`src/rtl/ov7675_cfg_seq_pkg.sv`:
```
// Shared types and constants for the OV7675 register-init sequencer.
package ov7675_cfg_seq_pkg;

   typedef struct packed {
      logic [7:0] addr;
      logic [7:0] val;
   } cfg_entry_t;

   localparam logic [15:0] CFG_END          = 16'hFFFF;
   localparam logic [7:0]  CFG_DELAY_ADDR   = 8'hF0;
   localparam logic [7:0]  OV7675_SCCB_ADDR = 8'h21;

   typedef enum logic [3:0] {
      S_IDLE, S_PWRUP, S_FETCH, S_DECODE, S_ISSUE,
      S_WAIT_HI, S_WAIT_LO, S_DLY, S_NEXT, S_DONE, S_ERR
   } seq_state_t;

   function automatic logic is_end(input cfg_entry_t e);
      return e == CFG_END;
   endfunction

   function automatic logic is_delay(input cfg_entry_t e);
      return (e.addr == CFG_DELAY_ADDR);
   endfunction

endpackage

```
`src/rtl/ov7675_cfg_seq_rom.sv`:
```
// Case-based synchronous init table; ROM_SEL picks an alternate short table.
module ov7675_cfg_seq_rom
   import ov7675_cfg_seq_pkg::*;
#(
   parameter int ROM_DEPTH = 128,
   parameter int ROM_SEL   = 0,
   localparam int AW = (ROM_DEPTH > 1) ? $clog2(ROM_DEPTH) : 1
) (
   input  logic          clk,
   input  logic [AW-1:0] addr,
   output cfg_entry_t    data
);

   function automatic cfg_entry_t lookup(input int a);
      cfg_entry_t e;
      e = CFG_END;
      if (ROM_SEL == 1) begin
         case (a)
            0: e = {8'h12, 8'h80};
            1: e = {8'hF0, 8'h01};
            2: e = {8'h11, 8'h01};
            default: e = CFG_END;
         endcase
      end else if (ROM_SEL == 2) begin
         case (a)
            0: e = {8'h12, 8'h80};
            1: e = {8'h11, 8'h01};
            2: e = {8'h3A, 8'h04};
            3: e = {8'h40, 8'hD0};
            default: e = CFG_END;
         endcase
      end else begin
         case (a)
            0:  e = {8'h12, 8'h80};   // COM7 soft reset
            1:  e = {8'hF0, 8'h0A};   // let the sensor settle 10 ms
            2:  e = {8'h11, 8'h01};
            3:  e = {8'h3A, 8'h04};
            4:  e = {8'h12, 8'h00};
            5:  e = {8'h17, 8'h13};
            6:  e = {8'h18, 8'h01};
            7:  e = {8'h32, 8'hB6};
            8:  e = {8'h19, 8'h02};
            9:  e = {8'h1A, 8'h7A};
            10: e = {8'h03, 8'h0A};
            11: e = {8'h0C, 8'h00};
            12: e = {8'h3E, 8'h00};
            13: e = {8'h70, 8'h3A};
            14: e = {8'h71, 8'h35};
            15: e = {8'h72, 8'h11};
            16: e = {8'h73, 8'hF0};
            17: e = {8'hA2, 8'h02};
            18: e = {8'h40, 8'hD0};
            default: e = CFG_END;
         endcase
      end
      return e;
   endfunction

   // Registered read: data for idx appears one cycle after it is presented.
   always_ff @(posedge clk) begin
      data <= lookup(int'(addr));
   end

endmodule

```
`src/rtl/ov7675_cfg_seq.sv`:
```
// OV7675 register-init sequencer: walks the table and drives one SCCB write per entry.
module ov7675_cfg_seq
   import ov7675_cfg_seq_pkg::*;
#(
   parameter int TICKS_PER_MS = 25000,
   parameter int PWRUP_MS     = 10,
   parameter int ROM_DEPTH    = 128,
   parameter int BUSY_TIMEOUT = 65535,
   parameter int AUTO_START   = 1,
   parameter int ROM_SEL      = 0,
   localparam int IW = (ROM_DEPTH > 1) ? $clog2(ROM_DEPTH) : 1
) (
   input  logic            clk,
   input  logic            rst_n,
   input  logic            start,
   output logic            running,
   output logic            done,
   output logic            error,
   output logic [IW-1:0]   idx,
   output logic [1:0][7:0] i2c_din,
   output logic [7:0]      i2c_ain,
   output logic            i2c_opcode,
   output logic            i2c_ptr_set,
   output logic            i2c_vin,
   input  logic            i2c_busy
);

   localparam int TW = (TICKS_PER_MS > 1) ? $clog2(TICKS_PER_MS) : 1;
   localparam int BW = $clog2(BUSY_TIMEOUT + 1);
   localparam logic [TW-1:0] TICK_LAST  = TW'(TICKS_PER_MS - 1);
   localparam logic [BW-1:0] BUSY_LAST  = BW'(BUSY_TIMEOUT - 1);
   localparam logic [IW-1:0] IDX_LAST   = IW'(ROM_DEPTH - 1);
   localparam logic [7:0]    PWRUP_LOAD = 8'(PWRUP_MS);

   seq_state_t    state;
   cfg_entry_t    rom_q;
   logic [TW-1:0] tick;
   logic [7:0]    ms;
   logic [BW-1:0] bcnt;
   logic [1:0]    hcnt;
   logic          armed;    // set by reset so AUTO_START fires exactly once
   logic          restart;  // start that coincided with done rising
   logic          go;

   assign i2c_ain     = OV7675_SCCB_ADDR;
   assign i2c_opcode  = 1'b0;
   assign i2c_ptr_set = 1'b0;

   ov7675_cfg_seq_rom #(.ROM_DEPTH(ROM_DEPTH), .ROM_SEL(ROM_SEL)) u_rom (
      .clk  (clk),
      .addr (idx),
      .data (rom_q)
   );

   // Launch condition: auto/explicit start from IDLE, or a restart from a terminal state.
   always_comb begin
      go = 1'b0;
      if (state == S_IDLE)
         go = (armed && (AUTO_START != 0)) || start;
      else if (state == S_DONE || state == S_ERR)
         go = start || restart;
   end

   // Sequencer FSM with registered outputs and shared ms/tick delay counters.
   always_ff @(posedge clk or negedge rst_n) begin
      if (!rst_n) begin
         state   <= S_IDLE;
         running <= 1'b0;
         done    <= 1'b0;
         error   <= 1'b0;
         idx     <= '0;
         i2c_vin <= 1'b0;
         i2c_din <= '0;
         tick    <= '0;
         ms      <= '0;
         bcnt    <= '0;
         hcnt    <= '0;
         armed   <= 1'b1;
         restart <= 1'b0;
      end else begin
         i2c_vin <= 1'b0;
         if (go) begin
            state   <= S_PWRUP;
            idx     <= '0;
            running <= 1'b1;
            done    <= 1'b0;
            error   <= 1'b0;
            tick    <= '0;
            ms      <= PWRUP_LOAD;
            armed   <= 1'b0;
            restart <= 1'b0;
         end else begin
            case (state)
               S_PWRUP, S_DLY: begin
                  if (tick == TICK_LAST) begin
                     tick <= '0;
                     if (ms <= 8'd1)
                        state <= (state == S_PWRUP) ? S_FETCH : S_NEXT;
                     else
                        ms <= ms - 8'd1;
                  end else begin
                     tick <= tick + 1'b1;
                  end
               end
               S_FETCH: state <= S_DECODE;
               S_DECODE: begin
                  if (is_end(rom_q)) begin
                     state   <= S_DONE;
                     done    <= 1'b1;
                     running <= 1'b0;
                     restart <= start;
                  end else if (is_delay(rom_q)) begin
                     state <= S_DLY;
                     tick  <= '0;
                     ms    <= (rom_q.val == 8'd0) ? 8'd1 : rom_q.val;
                  end else begin
                     i2c_din <= {rom_q.addr, rom_q.val};
                     state   <= S_ISSUE;
                  end
               end
               S_ISSUE: begin
                  if (!i2c_busy) begin
                     i2c_vin <= 1'b1;
                     hcnt    <= '0;
                     state   <= S_WAIT_HI;
                  end
               end
               S_WAIT_HI: begin
                  if (i2c_busy) begin
                     bcnt  <= '0;
                     state <= S_WAIT_LO;
                  end else if (hcnt == 2'd3) begin
                     state   <= S_ERR;
                     error   <= 1'b1;
                     running <= 1'b0;
                  end else begin
                     hcnt <= hcnt + 1'b1;
                  end
               end
               S_WAIT_LO: begin
                  if (!i2c_busy) begin
                     state <= S_NEXT;
                  end else if (bcnt == BUSY_LAST) begin
                     state   <= S_ERR;
                     error   <= 1'b1;
                     running <= 1'b0;
                  end else begin
                     bcnt <= bcnt + 1'b1;
                  end
               end
               S_NEXT: begin
                  if (idx == IDX_LAST) begin
                     state   <= S_DONE;
                     done    <= 1'b1;
                     running <= 1'b0;
                     restart <= start;
                  end else begin
                     idx   <= idx + 1'b1;
                     state <= S_FETCH;
                  end
               end
               S_DONE, S_ERR, S_IDLE: state <= state;
               default: state <= S_IDLE;
            endcase
         end
      end
   end

endmodule
```
`config.mk`:
```
export PLATFORM = asap7
export DESIGN_NAME = ov7675_cfg_seq
export DESIGN_NICKNAME = d
export VERILOG_FILES = /design/src/rtl/ov7675_cfg_seq_pkg.sv /design/src/rtl/ov7675_cfg_seq_rom.sv /design/src/rtl/ov7675_cfg_seq.sv
export SDC_FILE = /design/constraint.sdc
export NUM_CORES = 1
export LEC_CHECK = 0
export ABC_CLOCK_PERIOD_IN_PS = 240
export BUFFER_PORTS_ARGS = -buffer_cell BUFx3_ASAP7_75t_R
export CORE_AREA = 0.5 0.5 14.1 14.3
export CORNER = BC
export DETAILED_ROUTE_END_ITERATION = 10
export DIE_AREA = 0 0 14.6 14.8
export GPL_ROUTABILITY_DRIVEN = 0
export GPL_TIMING_DRIVEN = 0
export HOLD_SLACK_MARGIN = 5.0
export PLACE_DENSITY = 0.59
export SYNTH_ARGS = -nofsm -noshare
export SYNTH_HDL_FRONTEND = slang
export SYNTH_HIERARCHICAL = 1
export SYNTH_MINIMUM_KEEP_SIZE = 0
export SYNTH_SLANG_ARGS = --single-unit
```
`constraint.sdc`:
```
# times in ps, capacitances in fF
create_clock -name clk -period 240 [get_ports clk]
set_input_delay 36 -clock clk [delete_from_list [all_inputs] [get_ports clk]]
set_output_delay 36 -clock clk [all_outputs]
set_load 5 [all_outputs]
```
==> flow_metrics.env, run 1 <==
export IMPL_outcome="completed"
export IMPL_clockBufferDepth=2
export IMPL_grt_max_degree=75
export IMPL_ys_types=50
export IMPL_synthToLayoutAreaGrowth_pct=14.3
export IMPL_place_ws_ps=-2.11
export IMPL_grt_pass1_vias=5197
export IMPL_final_min_clock_period_ps=234
export IMPL_die_h_um=14.8
export IMPL_synth_top_area_frac=0.346
export IMPL_p_leak_uw=0.0573
export IMPL_path_max_fanout=10
export IMPL_dp_hpwl_um=1110
export IMPL_h_tree_depth=3
export IMPL_powerDensity_nw_per_um2=8270
export IMPL_path_clk_slew_ps=20
export IMPL_irDropWorstVdd_mv=2.94
export IMPL_finalHoldViolCount=0
export IMPL_rows=50
export IMPL_syn_area_sq_um=81.0
export IMPL_crit_slowest_cell="DFFASRHQNx1"
export IMPL_worst_path_buf_inv=1
export IMPL_cp_end_kind="flip-flop"
export IMPL_seq_area_frac_synth=0.404
export IMPL_initial_core_util=0.443
export IMPL_synth_cells=597
export IMPL_nets=729
export IMPL_tightestPinTransition_ps=187
export IMPL_ant_nets=0
export IMPL_rsz0062_at_grt="no"
export IMPL_yosysTopAreaCell="DFFASRHQNx1"
export IMPL_grt_pass1_wl_um=2510
export IMPL_ys_top_cells_by_count="74 x DFFASRHQNx1, 72 x INVx1, 42 x AO21x1"
export IMPL_ys_ff_latch=90
export IMPL_grt_usage=0.0900
export IMPL_diodes=0
export IMPL_cts_sinks=90
export IMPL_fin_ws_ps=5.67
export IMPL_critPathTopFamily="simple AND/OR/NAND/NOR gates"
export IMPL_maxCapViolations=0
export IMPL_maxSlewHeadroom=0.417
export IMPL_io_buffer_count=30
export IMPL_cp_cell_sequence="BUFx6f > XNOR2x1 > OR4x2 > AO31x2 > OR5x1 > XOR2x2 > AND2x2"
export IMPL_power_uw=766
export IMPL_drtPass1Iterations=4
export IMPL_root_buffer="BUFx4"
export IMPL_drc=0
export IMPL_required_ps=275
export IMPL_routed_wl_um=1530
export IMPL_hold_class="input pin to asynchronous set/reset pin"
export IMPL_via_count=5786
export IMPL_synth_warnings=33
export IMPL_r2r_slack_ps=6
export IMPL_max_freq_mhz=4270
export IMPL_die_w_um=14.6
export IMPL_cp_start_kind="flip-flop"
export IMPL_clk_latency_ps=49
export IMPL_dieArea_sq_um=216
export IMPL_coreArea_sq_um=183
export IMPL_io_pins=41
export IMPL_synth_avg_cell_area_sq_um=0.136
export IMPL_slew_viol_final=0
export IMPL_async_flop_share=0.822
export IMPL_critPathArrivalTime_ps=270
export IMPL_n_fill_cell=1011
export IMPL_tritoncts="done"
export IMPL_min_period_over_period=0.976
export IMPL_synthFlopType="DFFASRHQNx1"
export IMPL_first_iter_violations=128
export IMPL_numCtsBuffers=9
export IMPL_finClkSkew_ps=3.67
export IMPL_path_class="flip-flop to flip-flop"
export IMPL_synth_most_common_cell="DFFASRHQNx1"
export IMPL_setup_viol=0
export IMPL_layout_drive_gt1_share=0.296
export IMPL_wire_per_inst_um=1.85
export IMPL_vias_per_cell=6.97
export IMPL_cp_slowest_stage_delay_ps=45
export IMPL_grt_overflow_total=0
export IMPL_hold_ws_ps=12.1
export IMPL_synth_area_leaders="DFFASRHQNx1 35%, DFFHQNx1 5.8%, AO21x1 4.5%"
## metal layers
metal | track usage | wire, um | vias to the layer above
M6 | 0 | 0 | 0
M7 | 0 | 0 | -
M3 | 0.169 | 719 | 287
M5 | 0.0195 | 27 | 0
M1 | - | - | 2217
M2 | 0.232 | 673 | 3247
M4 | 0.0205 | 114 | 35
## repair_timing
action | CTS | global route
gates cloned | 0 | 0
endpoints found under the hold margin | 0 | 0
setup buffers | 1 | 4
endpoints found under the setup margin | 13 | 36
gates resized for setup | 5 | 6
hold buffers | 0 | 0
pin swaps | 2 | 5
## final timing paths
check	endpoint	depth (start not counted)	start
setup / recovery	bcnt[14]	7	state[0]
hold / removal	bcnt[12]	1	rst_n
setup reg to reg	bcnt[14]	7	state[0]
hold reg to reg	done	1	done
max in group asynchronous	armed	1	rst_n
min in group clk	bcnt[1]	3	i2c_busy
## final cells by class
type / count / area [sq um] / share of cell area
multi-input combinational: 386 / 40.9 / 0.442
sequential: 90 / 32.7 / 0.353
buffer: 44 / 4.43 / 0.0479
tie: 84 / 3.67 / 0.0397
inverter: 75 / 3.35 / 0.0362
timing repair buffer: 35 / 3.06 / 0.0331
tap: 100 / 2.92 / 0.0315
clock buffer: 13 / 1.33 / 0.0143
clock inverter: 3 / 0.219 / 0.00236
## cells by family after synthesis
family                    after synthesis  share of synthesized area
other                                   2                    0.00108
buffers and inverters                 119                     0.0947
and+or+nand+nor                       218                      0.258
DFF                                    90                      0.404
AOI/OAI and AO/OA                     150                      0.206
xor gates and xnor gates               18                     0.0362
## registers in the layout, indices dropped and copies added (netlist names), 2 cells and up
register,cells
bcnt,16
i2c_din,16
u_rom/data,16
tick,15
ms,8
idx,7
state,4
hcnt,2
## cells in the final DEF, fill, tap and decap left out, types with 12 or more instances in the layout
cell	instances
AND2x2	24
AND3x1	31
AND4x1	12
AO21x1	41
AO32x1	13
BUFx2	25
BUFx3	42
DFFASRHQNx1	74
DFFHQNx1	16
INVx1	72
NAND2x1	39
NOR2x1	25
OA211x2	12
OA21x2	34
OAI21x1	20
OR3x1	32
OR4x1	14
TIEHIx1	76
## through the flow
step	util	std cells	area [sq um]	setup TNS [ps]
finish	0.506	830	92.6	0
global route	0.506	830	92.6	0
CTS	0.503	826	92.0	0
detailed placement	0.493	809	90.1	-2.11
global placement	0.493	809	90.1	0
floorplan	-	679	84.6	0
## report_power, final
part | leakage [uW] | switching, uW | internal (uW) | total [uW]
Combinational | 0.0458 | 33.6 | 13.7 | 47.3
Clock | 0.00115 | 186 | 136 | 322
Sequential | 0.0104 | 5.93 | 391 | 397
Note: power is estimated with default switching activity, not from simulation.
==> run 2: changes to the inputs <==
--- a/config.mk
+++ b/config.mk
@@ -7,10 +7,10 @@
 export LEC_CHECK = 0
 export ABC_CLOCK_PERIOD_IN_PS = 240
 export BUFFER_PORTS_ARGS = -buffer_cell BUFx3_ASAP7_75t_R
-export CORE_AREA = 0.5 0.5 14.1 14.3
+export CORE_AREA = 3 3 16.6 16.8
 export CORNER = BC
 export DETAILED_ROUTE_END_ITERATION = 10
-export DIE_AREA = 0 0 14.6 14.8
+export DIE_AREA = 0 0 19.6 19.8
 export GPL_ROUTABILITY_DRIVEN = 0
 export GPL_TIMING_DRIVEN = 0
 export HOLD_SLACK_MARGIN = 5.0
==> constraint.sdc (replaced) <==
# times in ps, capacitances in fF
create_clock -name clk -period 240 [get_ports clk]
set_input_delay 36 -clock clk [delete_from_list [all_inputs] [get_ports clk]]
set_output_delay 36 -clock clk [all_outputs]
set_load 2 [all_outputs]
==> run 2 against run 1 <==
Net effect:
- via count decreased by 1.2%
- final area increased by 0.58%
- sequential power about the same
- sequential share of layout area decreased by 0.20 points
- die area increased by 80%
- total power decreased by 0.77%
- final cell count increased by 0.24%
- largest power group unchanged
- hold slack got worse by 0.60 ps
==> flow_metrics.env, run 2 (synthesis gave the netlist of run 1 again) <==
export IMPL_outcome="completed"
export IMPL_slew_viol_final=0
export IMPL_cp_end_kind="flip-flop"
export IMPL_synthToLayoutAreaGrowth_pct=15.0
export IMPL_h_tree_depth=3
export IMPL_tritoncts="done"
export IMPL_grt_pass1_wl_um=2620
export IMPL_path_max_fanout=10
export IMPL_fin_tns_setup_ps=0
export IMPL_numCtsBuffers=9
export IMPL_grt_usage=0.0509
export IMPL_ant_nets=0
export IMPL_die_h_um=19.8
export IMPL_m2Wirelength_um=675
export IMPL_final_min_clock_period_ps=235
export IMPL_dp_hpwl_um=1200
export IMPL_mostFrequentLayoutCells="76 x TIEHIx1, 74 x DFFASRHQNx1, 70 x INVx1"
export IMPL_m4_length_um=157
export IMPL_routed_wl_um=1640
export IMPL_powerDensity_nw_per_um2=8160
export IMPL_p_leak_uw=0.0579
export IMPL_critPathArrivalTime_ps=272
export IMPL_cp_start_kind="flip-flop"
export IMPL_first_iter_violations=169
export IMPL_drtPass1Iterations=4
export IMPL_utilization=0.509
export IMPL_dieArea_sq_um=388
export IMPL_path_class="flip-flop to flip-flop"
export IMPL_diodes=0
export IMPL_final_common_cell="TIEHIx1"
export IMPL_initial_core_util=0.443
export IMPL_vias_per_cell=6.87
export IMPL_root_buffer="BUFx4"
export IMPL_tightestPinTransition_ps=181
export IMPL_m3_wirelength_um=768
export IMPL_layout_drive_gt1_share=0.301
export IMPL_clockBufferDepth=2
export IMPL_io_buffer_count=30
export IMPL_finClkSkew_ps=4.21
export IMPL_hold_buffers=0
export IMPL_cts_sinks=90
export IMPL_grt_pass1_vias=5100
export IMPL_maxCapViolations=0
export IMPL_maxSlewHeadroom=0.434
export IMPL_min_period_over_period=0.980
export IMPL_required_ps=277
export IMPL_max_freq_mhz=4250
export IMPL_die_w_um=19.6
export IMPL_grt_overflow_total=0
export IMPL_via_count=5719
export IMPL_reg_top3="bcnt: 16 flops, i2c_din: 16 flops, u_rom/data: 16 flops"
export IMPL_finalHoldViolCount=0
export IMPL_irDropWorstVdd_mv=2.96
export IMPL_setup_viol=0
export IMPL_nets=731
export IMPL_clk_latency_ps=49
export IMPL_rows=50
export IMPL_grt_max_degree=75
export IMPL_hold_class="input pin to asynchronous set/reset pin"
export IMPL_io_pins=41
export IMPL_hold_ws_ps=11.5
export IMPL_power_uw=760
export IMPL_drc=0
export IMPL_wire_per_inst_um=1.97
export IMPL_path_clk_slew_ps=22
export IMPL_coreArea_sq_um=183
## run 2: path summary, 6_finish.rpt
check	startpoint	end	slack [ps]	cells past startpoint
setup / recovery	state[1]	bcnt[6]	5	7
hold / removal	rst_n	tick[12]	11	1
setup reg to reg	state[1]	bcnt[6]	5	7
hold reg to reg	done	done	40	1
max in group asynchronous	rst_n	armed	159	1
min in group clk	i2c_busy	bcnt[4]	14	3
## run 2: where the power goes
| group | switching (uW) | internal, uW |
|---|---|---|
| clock | 196 | 123 |
| combinational | 30.1 | 13.7 |
| sequential | 5.91 | 390 |
## run 2: metal layers
layer	share of wire	global-route usage	vias to the layer above
M5	0.021	0.0123	0
M6	0	0	0
M3	0.47	0.0955	273
M7	0	0	-
M2	0.41	0.121	3193
M1	-	-	2220
M4	0.096	0.0189	33
## run 2: final cells by class
type	count	area [sq um]
Clock buffer	11	1.15
Inverter	75	3.38
Timing Repair Buffer	37	3.35
Fill cell	1003	89.9
Clock inverter	5	0.379
Multi-Input combinational cell	386	41.1
Sequential cell	90	32.7
Buffer	44	4.42
Tap cell	100	2.92
Tie cell	84	3.67
## run 2: timing repair
| action | 4_1_cts | 5_1_grt |
|---|---|---|
| setup endpoints to repair | 12 | 37 |
| gates resized for setup | 5 | 8 |
| setup buffers | 1 | 6 |
| pin swaps | 2 | 10 |
## run 2: worst max-delay path: stages (launching register included)
cell and delay (ps):
DFFASRHQNx1 45, BUFx6f 18, XNOR2x1 24, OR4x2 34, AO31x2 21, OR4x1 36, XOR2x2 28, AND2x2 14
## run 2: through the flow
stage | cells | setup slack (ps) | area, sq um
after floorplan | 679 | 16.7 | 84.6
after global placement | 809 | 0.285 | 90.1
after detailed placement | 809 | -1.08 | 90.1
after CTS | 826 | 0.150 | 92.0
after global routing | 832 | -0.787 | 93.1
final | 832 | 4.81 | 93.1
==> run 3: changes to the inputs <==
--- a/config.mk
+++ b/config.mk
@@ -5,16 +5,18 @@
 export SDC_FILE = /design/constraint.sdc
 export NUM_CORES = 1
 export LEC_CHECK = 0
+export ABC_AREA = 1
 export ABC_CLOCK_PERIOD_IN_PS = 240
 export BUFFER_PORTS_ARGS = -buffer_cell BUFx3_ASAP7_75t_R
-export CORE_AREA = 3 3 16.6 16.8
+export CORE_AREA = 3 3 17.1 17.3
 export CORNER = BC
 export DETAILED_ROUTE_END_ITERATION = 10
-export DIE_AREA = 0 0 19.6 19.8
+export DIE_AREA = 0 0 20.1 20.3
 export GPL_ROUTABILITY_DRIVEN = 0
 export GPL_TIMING_DRIVEN = 0
 export HOLD_SLACK_MARGIN = 5.0
 export PLACE_DENSITY = 0.59
+export RECOVER_POWER = 100
 export SYNTH_ARGS = -nofsm -noshare
 export SYNTH_HDL_FRONTEND = slang
 export SYNTH_HIERARCHICAL = 1
==> constraint.sdc (replaced) <==
# times in ps, capacitances in fF
create_clock -name clk -period 240 [get_ports clk]
set_input_delay 36 -clock clk [delete_from_list [all_inputs] [get_ports clk]]
set_output_delay 36 -clock clk [all_outputs]
set_load 10 [all_outputs]
==> run 3 against run 2 <==
Net effect:
- highest routed layer unchanged
- synthesized cell count rose by 15%
- count of clock-buffer cells in the layout up 3
- non-clock buffer count fell by 16
- final cell count up 11%
- hold slack better by 2.5 ps
- combinational power grew to 38 times the previous value
- largest power group is now combinational logic
- sequential power up 100%
- clock skew up 0.073 ps
==> flow_metrics.env, run 3 <==
export IMPL_outcome="completed"
export IMPL_drc=0
export IMPL_vias_per_cell=6.26
export IMPL_ys_ff_latch=90
export IMPL_rows=52
export IMPL_grt_pass1_vias=5477
export IMPL_powerDensity_nw_per_um2=28600
export IMPL_nets=818
export IMPL_slew_viol_final=0
export IMPL_max_freq_mhz=4320
export IMPL_setup_viol=0
export IMPL_p_leak_uw=0.0537
export IMPL_place_ws_ps=-2.06
export IMPL_synth_most_common_cell="INVx1"
export IMPL_min_period_over_period=0.964
export IMPL_dieArea_sq_um=408
export IMPL_synth_cells=684
export IMPL_synth_area_leaders="DFFASRHQNx1 32%, NAND2x1 8.8%, NOR2x1 7.7%"
export IMPL_cp_end_kind="flip-flop"
export IMPL_first_iter_violations=67
export IMPL_path_class="flip-flop to flip-flop"
export IMPL_power_uw=2830
export IMPL_clk_latency_ps=50
export IMPL_path_clk_slew_ps=21
export IMPL_synth_simple_gate_area_frac=0.313
export IMPL_grt_usage=0.0499
export IMPL_die_w_um=20.1
export IMPL_postPlaceCellArea_sq_um=97.1
export IMPL_worstRegToRegCells=11
export IMPL_h_tree_depth=3
export IMPL_synth_comb_area_leader="simple AND/OR/NAND/NOR gates"
export IMPL_ant_nets=0
export IMPL_ys_top_cells_by_count="98 x INVx1, 88 x NAND2x1, 77 x NOR2x1"
export IMPL_cp_start_kind="flip-flop"
export IMPL_yosysTopAreaCell="DFFASRHQNx1"
export IMPL_layout_drive_gt1_share=0.211
export IMPL_maxCapViolations=0
export IMPL_synthToLayoutAreaGrowth_pct=12.8
export IMPL_cp_cell_sequence="BUFx6f > INVx3 > NAND2x1 > NOR3x2 > NOR2x2 > BUFx6f > AOI21x1 > NAND2x2 > BUFx12f > NAND2x2 > OAI21x1"
export IMPL_coreArea_sq_um=197
export IMPL_tritoncts="done"
export IMPL_root_buffer="BUFx4"
export IMPL_io_buffer_count=30
export IMPL_reg_top3="bcnt: 16 flops, i2c_din: 16 flops, u_rom/data: 16 flops"
export IMPL_worst_path_buf_inv=4
export IMPL_wire_per_inst_um=1.80
export IMPL_syn_area_sq_um=87.8
export IMPL_rsz0062_at_grt="yes"
export IMPL_routed_wl_um=1670
export IMPL_critPathTopFamily="simple AND/OR/NAND/NOR gates"
export IMPL_numCtsBuffers=9
export IMPL_ys_types=40
export IMPL_drtPass1Iterations=2
export IMPL_design_area_sq_um=99.1
export IMPL_synth_compound_area_share=0.204
export IMPL_cts_sinks=90
export IMPL_synth_top_area_frac=0.319
export IMPL_tightestPinTransition_ps=270
export IMPL_seq_area_frac_synth=0.373
export IMPL_synth_xor_xnor_area_share=0.0166
export IMPL_critPathArrivalTime_ps=268
export IMPL_via_count=5775
export IMPL_grt_max_degree=75
export IMPL_synth_avg_cell_area_sq_um=0.128
export IMPL_grt_overflow_total=0
export IMPL_async_flop_share=0.822
export IMPL_final_common_cell="INVx1"
export IMPL_mostFrequentLayoutCells="100 x INVx1, 89 x NAND2x1, 79 x NOR2x1"
export IMPL_hold_class="input pin to flip-flop"
export IMPL_path_depth=11
export IMPL_finClkSkew_ps=4.28
export IMPL_diodes=0
export IMPL_cp_slowest_stage_delay_ps=44
export IMPL_crit_slowest_cell="DFFASRHQNx1"
export IMPL_finalHoldViolCount=0
export IMPL_grt_pass1_wl_um=2690
export IMPL_io_pins=41
export IMPL_hold_ws_ps=13.9
export IMPL_required_ps=277
export IMPL_utilization=0.503
export IMPL_irDropWorstVdd_mv=7.17
export IMPL_clockBufferDepth=2
export IMPL_maxSlewHeadroom=0.157
export IMPL_synthFlopType="DFFASRHQNx1"
export IMPL_path_max_fanout=10
export IMPL_min_path_cells=4
export IMPL_die_h_um=20.3
export IMPL_dp_hpwl_um=1310
export IMPL_synthAdderAreaFrac=0
export IMPL_initial_core_util=0.446
export IMPL_fin_ws_ps=8.70
export IMPL_final_min_clock_period_ps=231
export IMPL_synth_warnings=33
-- run 3: cell types whose count changed in the layout (fill, tap and decap cells not counted), moves of 30 or more --
cell | before | now
OAI21x1 | 20 | 55
BUFx3 | 41 | 7
NAND2x1 | 39 | 89
NOR2x1 | 25 | 79
INVx1 | 70 | 100
OR3x1 | 32 | 1
-- run 3: metrics by stage --
stage | setup TNS (ps) | instances
2_1_floorplan | 0 | 766
3_3_place_gp | -4.66 | 900
3_5_place_dp | -3.36 | 900
4_1_cts | 0 | 919
5_1_grt | -0.113 | 923
6_report | 0 | 923
-- run 3: final cells by class --
class,instances,area [sq um]
Fill cell,1124,98.0
Multi-Input combinational cell,452,46.7
Clock buffer,14,1.79
Buffer,28,2.77
Inverter,112,5.19
Clock inverter,2,0.190
Sequential cell,90,32.7
Timing Repair Buffer,37,2.99
Tap cell,104,3.03
Tie cell,84,3.67
-- run 3: timing repair --
action	in CTS	in global routing
endpoints found under the hold margin	1	0
endpoints found under the setup margin	8	5
setup buffers	2	4
resized for setup	1	0
pin swaps	0	2
hold buffers	1	0
-- run 3: path summary, 6_finish.rpt --
path,startpoint,endpoint,slack [ps]
min reg2reg,done,done,40
min,start,restart,14
min in group asynchronous,rst_n,bcnt[6],26
max reg2reg,state[3],ms[6],9
max in group asynchronous,rst_n,armed,114
max,state[3],ms[6],9
-- run 3: worst min-delay path, stage by stage --
cell and delay, ps:
BUFx2 11, BUFx3 13, NAND2x1 10, OAI21x1 6
-- run 3: per-layer routing --
metal	up-vias	global-route usage	wire, um
M7	-	0	0
M6	0	0	0
M5	0	0.0110	36
M4	38	0.0153	101
M3	176	0.109	876
M2	3235	0.104	651
M1	2326	-	-
-- run 3: kinds of logic after synthesis --
logic type / Yosys count
flops: 90
simple gates: 279
buf+inv: 140
compound gates: 164
other cells: 2
xor+xnor: 9
-- run 3: report_power, final --
part           switching [uW]  internal, uW  leakage [uW]
logic                    1070           588        0.0417
clock network             197           189       0.00159
registers                 119           672        0.0104
total                    1380          1450        0.0537
